`src/rtl/sha1_pkg.sv`:
```
// Shared types, constants and round helpers for the SHA-1 co-processor.
// Optional feature macro used by the top: SHA1_CYCLE_COUNT_EN.
package sha1_pkg;

    typedef enum logic [2:0] {
        IDLE    = 3'd0,
        LOAD    = 3'd1,
        COMPUTE = 3'd2,
        UPDATE  = 3'd3,
        WRITE   = 3'd4,
        DONE    = 3'd5
    } sha1_state_t;

    typedef struct packed {
        logic [31:0] a;
        logic [31:0] b;
        logic [31:0] c;
        logic [31:0] d;
        logic [31:0] e;
    } sha1_abcde_t;

    localparam logic [31:0] K_00_19 = 32'h5A82_7999;
    localparam logic [31:0] K_20_39 = 32'h6ED9_EBA1;
    localparam logic [31:0] K_40_59 = 32'h8F1B_BCDC;
    localparam logic [31:0] K_60_79 = 32'hCA62_C1D6;

    localparam logic [31:0] H0_INIT = 32'h6745_2301;
    localparam logic [31:0] H1_INIT = 32'hEFCD_AB89;
    localparam logic [31:0] H2_INIT = 32'h98BA_DCFE;
    localparam logic [31:0] H3_INIT = 32'h1032_5476;
    localparam logic [31:0] H4_INIT = 32'hC3D2_E1F0;

    localparam int LOAD_LAST  = 16;
    localparam int WRITE_LAST = 4;

    function automatic logic [31:0] rotl(input logic [31:0] x, input int unsigned n);
        return (x << n) | (x >> (32 - n));
    endfunction

    function automatic logic [31:0] bswap32(input logic [31:0] d);
        return {d[7:0], d[15:8], d[23:16], d[31:24]};
    endfunction

    function automatic logic [31:0] sha1_f(input logic [6:0] t, input logic [31:0] b,
                                           input logic [31:0] c, input logic [31:0] d);
        if (t < 7'd20)      return (b & c) | (~b & d);
        else if (t < 7'd40) return b ^ c ^ d;
        else if (t < 7'd60) return (b & c) | (b & d) | (c & d);
        else                return b ^ c ^ d;
    endfunction

    function automatic logic [31:0] sha1_k(input logic [6:0] t);
        if (t < 7'd20)      return K_00_19;
        else if (t < 7'd40) return K_20_39;
        else if (t < 7'd60) return K_40_59;
        else                return K_60_79;
    endfunction

endpackage

```
`src/rtl/sha1_copro_p_round.sv`:
```
// One combinational SHA-1 round; the top chains UNROLL of these per clock.
module sha1_round
    import sha1_pkg::*;
(
    input  sha1_abcde_t st_i,
    input  logic [31:0] w_i,
    input  logic [6:0]  t_i,
    output sha1_abcde_t st_o
);

    always_comb begin
        st_o.a = rotl(st_i.a, 5) + sha1_f(t_i, st_i.b, st_i.c, st_i.d) + st_i.e
                 + sha1_k(t_i) + w_i;
        st_o.b = st_i.a;
        st_o.c = rotl(st_i.b, 30);
        st_o.d = st_i.c;
        st_o.e = st_i.d;
    end

endmodule

```
`src/rtl/sha1_copro_p.sv`:
```
// SHA-1 co-processor: fetches and pads a message from word-addressed SRAM, hashes
// UNROLL rounds per clock, writes the digest back. SHA1_CYCLE_COUNT_EN adds cycle_count.
module sha1_copro_p
    import sha1_pkg::*;
#(
    parameter int ADDR_W = 16,
    parameter int UNROLL = 1
) (
    input  logic              clk,
    input  logic              reset_n,
    input  logic              start,
    input  logic [31:0]       message_addr,
    input  logic [31:0]       size,
    input  logic [31:0]       output_addr,
    output logic              done,
    output logic              mem_clk,
    output logic              mem_we,
    output logic [ADDR_W-1:0] mem_addr,
    output logic [31:0]       mem_write_data,
    input  logic [31:0]       mem_read_data
`ifdef SHA1_CYCLE_COUNT_EN
    ,
    output logic [31:0]       cycle_count
`endif
);

    localparam int COMPUTE_LAST = 80 / UNROLL - 1;

    if (!(UNROLL == 1 || UNROLL == 2 || UNROLL == 4)) begin : g_bad_unroll
        $error("sha1_copro_p: UNROLL must be 1, 2 or 4");
    end

    sha1_state_t state_q, state_d;
    logic [6:0]  cnt_q, cnt_d;
    logic [31:0] blk_q, blk_d;
    logic [31:0] msg_addr_q, msg_addr_d;
    logic [31:0] out_addr_q, out_addr_d;
    logic [31:0] size_q, size_d;
    logic [31:0] nwords_q, nwords_d;
    logic [31:0] nblk_q, nblk_d;
    logic [31:0] h_q [5];
    logic [31:0] h_d [5];
    logic [31:0] w_q [16];
    logic [31:0] w_d [16];
    sha1_abcde_t st_q, st_d;
    logic        done_q, done_d;
    logic [31:0] addr_hold_q;

    logic        start_acc;
    logic [31:0] blk_base;
    logic [31:0] full_words;
    logic [31:0] fetch_addr;
    logic [31:0] wr_addr;
    logic [31:0] addr_full;
    logic        issue_fetch;
    logic [3:0]  cap_idx;
    logic [31:0] cap_g;
    logic [31:0] swapped;
    logic [31:0] cap_word;
    logic [31:0] h_sel;
    logic [6:0]  t_base;
    logic        unused_addr_hi;

    assign mem_clk    = clk;
    assign done       = done_q;
    assign start_acc  = start && (state_q == IDLE || state_q == DONE);
    assign blk_base   = blk_q << 4;
    assign full_words = size_q >> 2;
    assign fetch_addr = msg_addr_q + blk_base + 32'(cnt_q[3:0]);
    assign wr_addr    = out_addr_q + 32'(cnt_q);
    assign issue_fetch = (state_q == LOAD) && (cnt_q < 7'(LOAD_LAST))
                         && ((blk_base + 32'(cnt_q[3:0])) < nwords_q);
    assign cap_idx    = cnt_q[3:0] - 4'd1;
    assign cap_g      = blk_base + 32'(cap_idx);
    assign swapped    = bswap32(mem_read_data);
    assign t_base     = 7'(int'(cnt_q) * UNROLL);
    assign unused_addr_hi = ^addr_full[31:ADDR_W];

    // Word generation for the word whose read data arrives this cycle.
    always_comb begin
        cap_word = 32'h0;
        if (cap_g < nwords_q) begin
            cap_word = swapped;
            if (cap_g == full_words) begin
                case (size_q[1:0])
                    2'd1:    cap_word = {swapped[31:24], 8'h80, 16'h0};
                    2'd2:    cap_word = {swapped[31:16], 8'h80, 8'h0};
                    2'd3:    cap_word = {swapped[31:8], 8'h80};
                    default: cap_word = swapped;
                endcase
            end
        end else if (cap_g == full_words) begin
            cap_word = 32'h8000_0000;
        end else if (cap_g == (nblk_q << 4) - 32'd2) begin
            cap_word = {29'b0, size_q[31:29]};
        end else if (cap_g == (nblk_q << 4) - 32'd1) begin
            cap_word = size_q << 3;
        end
    end

    // Schedule window extended by the UNROLL words needed after this cycle.
    logic [31:0] ext [16+UNROLL];
    always_comb begin
        for (int j = 0; j < 16; j++) ext[j] = w_q[j];
        for (int m = 0; m < UNROLL; m++) begin
            ext[16+m] = rotl(ext[13+m] ^ ext[8+m] ^ ext[2+m] ^ ext[m], 1);
        end
    end

    sha1_abcde_t chain [UNROLL+1];
    assign chain[0] = st_q;
    for (genvar m = 0; m < UNROLL; m++) begin : g_round
        sha1_round u_round (
            .st_i (chain[m]),
            .w_i  (ext[m]),
            .t_i  (t_base + 7'(m)),
            .st_o (chain[m+1])
        );
    end

    always_comb begin
        case (cnt_q[2:0])
            3'd0:    h_sel = h_q[0];
            3'd1:    h_sel = h_q[1];
            3'd2:    h_sel = h_q[2];
            3'd3:    h_sel = h_q[3];
            default: h_sel = h_q[4];
        endcase
    end

    // Unfetched LOAD words and idle cycles leave the address bus where it was.
    always_comb begin
        mem_we         = 1'b0;
        mem_write_data = 32'h0;
        addr_full      = addr_hold_q;
        if (state_q == WRITE) begin
            mem_we         = 1'b1;
            mem_write_data = h_sel;
            addr_full      = wr_addr;
        end else if (issue_fetch) begin
            addr_full = fetch_addr;
        end
        mem_addr = addr_full[ADDR_W-1:0];
    end

    always_comb begin
        state_d    = state_q;
        cnt_d      = cnt_q;
        blk_d      = blk_q;
        msg_addr_d = msg_addr_q;
        out_addr_d = out_addr_q;
        size_d     = size_q;
        nwords_d   = nwords_q;
        nblk_d     = nblk_q;
        h_d        = h_q;
        w_d        = w_q;
        st_d       = st_q;
        done_d     = 1'b0;
        case (state_q)
            IDLE, DONE: begin
                if (start) begin
                    msg_addr_d = message_addr;
                    out_addr_d = output_addr;
                    size_d     = size;
                    nwords_d   = 32'((33'(size) + 33'd3) >> 2);
                    nblk_d     = 32'((33'(size) + 33'd8) >> 6) + 32'd1;
                    h_d[0]     = H0_INIT;
                    h_d[1]     = H1_INIT;
                    h_d[2]     = H2_INIT;
                    h_d[3]     = H3_INIT;
                    h_d[4]     = H4_INIT;
                    blk_d      = 32'd0;
                    cnt_d      = 7'd0;
                    state_d    = LOAD;
                end else if (state_q == DONE) begin
                    done_d = 1'b1;
                end
            end
            LOAD: begin
                if (cnt_q != 7'd0) w_d[cap_idx] = cap_word;
                if (cnt_q == 7'(LOAD_LAST)) begin
                    st_d    = '{a: h_q[0], b: h_q[1], c: h_q[2], d: h_q[3], e: h_q[4]};
                    cnt_d   = 7'd0;
                    state_d = COMPUTE;
                end else begin
                    cnt_d = cnt_q + 7'd1;
                end
            end
            COMPUTE: begin
                st_d = chain[UNROLL];
                for (int j = 0; j < 16; j++) w_d[j] = ext[j+UNROLL];
                if (cnt_q == 7'(COMPUTE_LAST)) begin
                    cnt_d   = 7'd0;
                    state_d = UPDATE;
                end else begin
                    cnt_d = cnt_q + 7'd1;
                end
            end
            UPDATE: begin
                h_d[0] = h_q[0] + st_q.a;
                h_d[1] = h_q[1] + st_q.b;
                h_d[2] = h_q[2] + st_q.c;
                h_d[3] = h_q[3] + st_q.d;
                h_d[4] = h_q[4] + st_q.e;
                cnt_d  = 7'd0;
                if (blk_q < nblk_q - 32'd1) begin
                    blk_d   = blk_q + 32'd1;
                    state_d = LOAD;
                end else begin
                    state_d = WRITE;
                end
            end
            WRITE: begin
                if (cnt_q == 7'(WRITE_LAST)) begin
                    cnt_d   = 7'd0;
                    state_d = DONE;
                end else begin
                    cnt_d = cnt_q + 7'd1;
                end
            end
            default: state_d = IDLE;
        endcase
    end

    always_ff @(posedge clk or negedge reset_n) begin
        if (!reset_n) begin
            state_q     <= IDLE;
            cnt_q       <= 7'd0;
            blk_q       <= 32'd0;
            msg_addr_q  <= 32'd0;
            out_addr_q  <= 32'd0;
            size_q      <= 32'd0;
            nwords_q    <= 32'd0;
            nblk_q      <= 32'd0;
            st_q        <= '0;
            done_q      <= 1'b0;
            addr_hold_q <= 32'd0;
            for (int k = 0; k < 5; k++)  h_q[k] <= 32'd0;
            for (int j = 0; j < 16; j++) w_q[j] <= 32'd0;
        end else begin
            state_q     <= state_d;
            cnt_q       <= cnt_d;
            blk_q       <= blk_d;
            msg_addr_q  <= msg_addr_d;
            out_addr_q  <= out_addr_d;
            size_q      <= size_d;
            nwords_q    <= nwords_d;
            nblk_q      <= nblk_d;
            st_q        <= st_d;
            done_q      <= done_d;
            addr_hold_q <= addr_full;
            h_q         <= h_d;
            w_q         <= w_d;
        end
    end

`ifdef SHA1_CYCLE_COUNT_EN
    logic [31:0] cyc_q, cyc_d;

    always_comb begin
        cyc_d = cyc_q;
        if (start_acc) begin
            cyc_d = 32'd0;
        end else if (state_q != IDLE && !done_q && cyc_q != 32'hFFFF_FFFF) begin
            cyc_d = cyc_q + 32'd1;
        end
    end

    always_ff @(posedge clk or negedge reset_n) begin
        if (!reset_n) cyc_q <= 32'd0;
        else          cyc_q <= cyc_d;
    end

    assign cycle_count = cyc_q;
`else
    logic unused_start_acc;
    assign unused_start_acc = start_acc;
`endif

endmodule

```
`config.mk`:
```
export PLATFORM = ihp-sg13g2
export DESIGN_NAME = sha1_copro_p
export DESIGN_NICKNAME = d
export VERILOG_FILES = /design/src/rtl/sha1_pkg.sv /design/src/rtl/sha1_copro_p_round.sv /design/src/rtl/sha1_copro_p.sv
export SDC_FILE = /design/constraint.sdc
export NUM_CORES = 2
export LEC_CHECK = 0
export BUFFER_PORTS_ARGS = -buffer_cell sg13g2_buf_4
export CAP_MARGIN = 20
export CORE_MARGIN = 20
export CORE_UTILIZATION = 41
export DETAILED_ROUTE_END_ITERATION = 10
export SLEW_MARGIN = 20
export SYNTH_ARGS = -nofsm -noshare
export SYNTH_HDL_FRONTEND = slang
export SYNTH_SLANG_ARGS = --single-unit
```
`constraint.sdc`:
```
create_clock -name clk -period 4.45 [get_ports clk]
set_input_delay 0.2225 -clock clk [delete_from_list [all_inputs] [get_ports clk]]
set_output_delay 0.2225 -clock clk [all_outputs]
set_load 0.01 [all_outputs]
```
# After elaboration in Yosys (flattened, before gate mapping)
# Cells that the tools add are included.
# W data, S select, Z words.
dict set report word_totals {
  output_inout_bits 51
  ff_bits 1018
  word_cells 168
  input_bits 131
}
dict set report classes {
  order_cmp 9
  bitwise 17
  n_eq_ne 23
  reduce_logical 17
  add_sub_neg 23
  mux 43
}
# operator count
set op_table {}
lappend op_table {{$pmux W512 S2} 1}
lappend op_table {{$pmux W160 S2} 2}
lappend op_table {{$bwmux W512} 1}
lappend op_table {{$mux W512} 1}
lappend op_table {{$mux W32} 13}
lappend op_table {{$mux W160} 2}
lappend op_table {{$add A32 B32 Y32} 9}
lappend op_table {{$xor A32 B32 Y32} 5}
lappend op_table {{$and A32 B32 Y32} 4}
lappend op_table {{$demux W32 S4} 1}
lappend op_table {{$pmux W32 S4} 1}
lappend op_table {{$or A32 B32 Y32} 3}
lappend op_table {{$pmux W24 S3} 1}
lappend op_table {{$add A32 B4 Y32} 2}
lappend op_table {{$eq A32 B32 Y1} 2}
lappend op_table {{$lt A32 B31 Y1} 2}
lappend op_table {{$pmux W32 S2} 1}
lappend op_table {{$sub A32 B1 Y32 const B} 2}
lappend op_table {{$pmux W7 S5} 1}
lappend op_table {{$add A32 B2 Y33 const B} 1}
lappend op_table {{$add A32 B4 Y33 const B} 1}
lappend op_table {{$add A32 B1 Y32 const B} 1}
lappend op_table {{$eq A32 B30 Y1} 1}
lappend op_table {{$lt A32 B32 Y1} 1}
lappend op_table {{42 further kinds} 73}

# Longest topological paths before layout
dict set report logic_depth {
  depth_word 11
  ltp_mapped 34
  ltp_nobuf 22
}

# By module
# Synthesis repeated with hierarchy kept, for this count alone.
dict set report unflattened {
  hier_cells 8852
  area_unflattened_um2 125097.2
}
# mod cells_each instances area_per_inst_um2
set by_module_without_submodules {}
lappend by_module_without_submodules {sha1_copro_p 7184 1 108997.9}
lappend by_module_without_submodules {sha1_round 1668 1 16099.2}

==> summary.md <==
| Metric | Value |
|---|---|
| Status | complete, but fails checks |
| Failing checks | fanout limit |
| Startpoint types | register |
| CTS tree | done |
| Clock Power Share | 0.432 |
| WL/cell | 33.2 um |
| Top cell type's share of synthesized area | 0.393 |
| Sequential share of power | 0.554 |
| Psw | 3.17 mW |
| Most used DFF post-synth | dfrbpq_1 |
| Crit Path Class | reg2reg |
| Cell taking the most area after synthesis | dfrbpq_1 |
| Total number of vias | 64,500 |
| Htree depth | 5 |
| FP Rows | 146 |
| GPL Wtd Cong | 0.500 |
| Die width | 595 um |
| Synth Cell Area | 126,000 um2 |
| Share of layout cells above drive strength 1 | 0.0510 |
| Area grow syn2layout | 6.22% |
| N_diodes | 0 |
| Int Power | 17.2 mW |
| CP Capture Type | register |
| CP required | 4.75 ns |
| Post-synthesis cell type count | 42 |
| Antenna viol nets, final | 0 |
| Die Y | 595 um |
| Slowest-stage cell, CP | and3_2 |
| Combinational power share | 0.014 |
| Largest family of logic cells by synthesized area | compound AO/OA/AOI/OAI gates |
| Drt total wl | 302 mm |
| Total global-route track usage | 0.107 |
| Starting Density | 0.413 |
| Synth Instances | 8,917 |
| Worst skew pair latency | 0.43 ns |
| I/O Pins | 182 |
| Max-fanout violation count | 1 |
| Most used cell, CP | a221oi_1 |
| HPWL Detailed | 239 mm |
| Peak VDD IR | 0.00772 V |
| Worst-path maximum fanout | 8 |
| MaxCap Viol Count | 0 |
| Syn. warnings | 1 |
| Setup-failing EPs final | 0 |
| First-pass DRT Iterations | 6 |
| Root buffer cell | buf_16 |
| CP max stage delay | 0.25 ns |
| Largest net degree at the start of global routing | 17 |
| Buf+Inv Stages, Crit Path | 7 |
| Vias in the first global route | 62,200 |
| Net Count, Synth | 9,048 |
| TAP cells | 0 |
| Clock tree buffer depth | 4 |
| Sequential element share of the synthesized area | 0.393 |
| CTS Buf Count | 176 |
| Final Skew | 0.0323 ns |
| Total grt overflow | 0 |
| Sw Share | 0.155 |
| Max frequency | 238 MHz |
| Crit path time final | 4.19 ns |
| Vias per cell | 7.08 |
| Die area | 354,000 um2 |
| Leakage | 11,500 nW |
| Slew @ Worst Pin | 0.934 ns |
| Final Hold Fails | 0 |
| Fin crit share | 0.943 |
| Initial antenna violation count | 2 |
| Power density over the cells | 152 nW/um2 |
| Pre-CTS WS | -0.0141 ns |
| Core Region | 306,000 um2 |
| Xor-xnor portion of the synthesized cell area | 0.0746 |
| Simple-Gate Fraction of Synth Area | 0.187 |
| Fin worst setup slack | 0.255 ns |
| Final #Nets | 9,237 |
| Worst Path Arrival | 4.49 ns |
| Hold Crit Class | in2async |
| First-pass GRT wire length | 454 mm |
| Final core occ | 0.438 |
| Mux contribution to synthesized area | 0.0230 |
| Syn avg cell area | 14.2 um2 |
| Reg clk slew, reported paths | 0.03 ns |
| DRC | 0 |
| Synth top area cells | dfrbpq_1 (39%), a21oi_1 (6.3%), nor2_1 (6.0%) |
| Initial DRC Count | 4,507 |
| FF+latch count, synth | 1,013 |
| CP delay by family, top | simple AND/OR/NAND/NOR gates |
| Slew HR | 0.628 |
| Final slew viol count | 0 |
| Port Buffer Count | 149 |
| Post-synthesis compound-gate area fraction | 0.213 |
## layout make-up
type,count,area [um2]
fillers,18400,172000
clock inverters,1,7.26
flip-flops and latches,1013,49600
repair buffers,1315,11600
inverters,346,1900
clock buffers,178,8040
multi-input cells,6253,63000
## placed cells by master, fill, tap and decap left out, drive strengths merged, types with 32 or more instances in the layout
master          n
a21oi         887
buf          1428
and2          119
nand3b         39
mux2           93
nand2b        158
nor3          168
a21o          183
nor2         1044
a221oi        195
nor2b          57
and3           46
mux4           32
nand4          68
xnor2         472
dfrbpq       1013
xor2          177
inv           347
nor4           70
a22oi         625
o21ai         760
or3            42
dlygate4sd3    65
or2            96
nand3         158
nand2         711
## Yosys cell counts, types with 96 or more instances
| library cell | instances |
|---|---|
| nand2_1 | 704 |
| nor2_1 | 1038 |
| nand3_1 | 158 |
| dfrbpq_1 | 1013 |
| xor2_1 | 177 |
| buf_2 | 191 |
| a21o_1 | 181 |
| inv_1 | 341 |
| a22oi_1 | 625 |
| buf_1 | 956 |
| and2_1 | 119 |
| nand2b_1 | 158 |
| xnor2_1 | 472 |
| o21ai_1 | 760 |
| nor3_1 | 164 |
| a21oi_1 | 879 |
| a221oi_1 | 195 |
| or2_1 | 96 |
## path summary, 6_finish.rpt
| check | startpoint | to | slack (ns) | cells past startpoint |
|---|---|---|---|---|
| worst max register to register | cnt_q[3] | chain[316] | 0.26 | 29 |
| max in group asynchronous | reset_n | ext[35] | 2.92 | 7 |
| min in group clk | size[23] | size_q[23] | 0.22 | 3 |
| worst min register to register | ext[80] | ext[80] | 0.28 | 2 |
| worst max-delay path | cnt_q[3] | chain[316] | 0.26 | 29 |
| worst min-delay path | reset_n | ext[461] | 0.22 | 2 |
## state kept, by name, summed over array words and instances (netlist names), 27 cells and up
| register | flops |
|---|---|
| ext | 512 |
| chain | 160 |
| h_q | 160 |
| blk_q | 32 |
| size_q | 32 |
| nwords_q | 31 |
| nblk_q | 27 |
## layer usage
layer / global-route usage / wire (um) / vias to the layer above / share of wire
Metal5: 0 / 348 / - / 0.0012
Metal4: 0.00430 / 17500 / 45 / 0.058
Metal3: 0.176 / 137000 / 2453 / 0.45
Metal2: 0.254 / 147000 / 30400 / 0.49
Metal1: - / - / 31500 / -
## kinds of logic after synthesis
| logic type | after synthesis |
|---|---|
| xor+xnor | 649 |
| compound gates | 2650 |
| mux | 125 |
| simple gates | 2829 |
| flops | 1013 |
| buf+inv | 1651 |
## through the flow
step | instance area (um2) | total power, mW | hold WS, ns | setup TNS, ns | instances
3_5_place_dp | 125000 | 11.6 | 0.277 | -0.0141 | 8819
2_1_floorplan | 126000 | 11.4 | 0.262 | 0 | 8917
6_report | 134000 | 20.4 | 0.218 | 0 | 9106
4_1_cts | 134000 | 20.4 | 0.0739 | 0 | 9063
5_1_grt | 134000 | 20.7 | 0.110 | -0.0162 | 9106
3_3_place_gp | 125000 | 11.6 | 0.272 | 0 | 8819
## power by group through the flow
stage / logic (mW) / clock network [mW] / registers, mW
after floorplan: 0.0383 / 0.00589 / 11.4
after global placement: 0.250 / 0.0114 / 11.4
after detailed placement: 0.253 / 0.0114 / 11.4
after CTS: 0.290 / 8.80 / 11.3
after global routing: 0.312 / 9.15 / 11.3
final: 0.290 / 8.79 / 11.3
## what timing repair did
| item | CTS | global route |
|---|---|---|
| endpoints found under the hold margin | 112 | 0 |
| gates resized for setup | 1 | 19 |
| hold buffers | 65 | 0 |
| endpoints found under the setup margin | 1 | 363 |
| setup buffers | 1 | 44 |
| pin swaps | 1 | 40 |
Note: power is estimated with default switching activity, not from simulation.
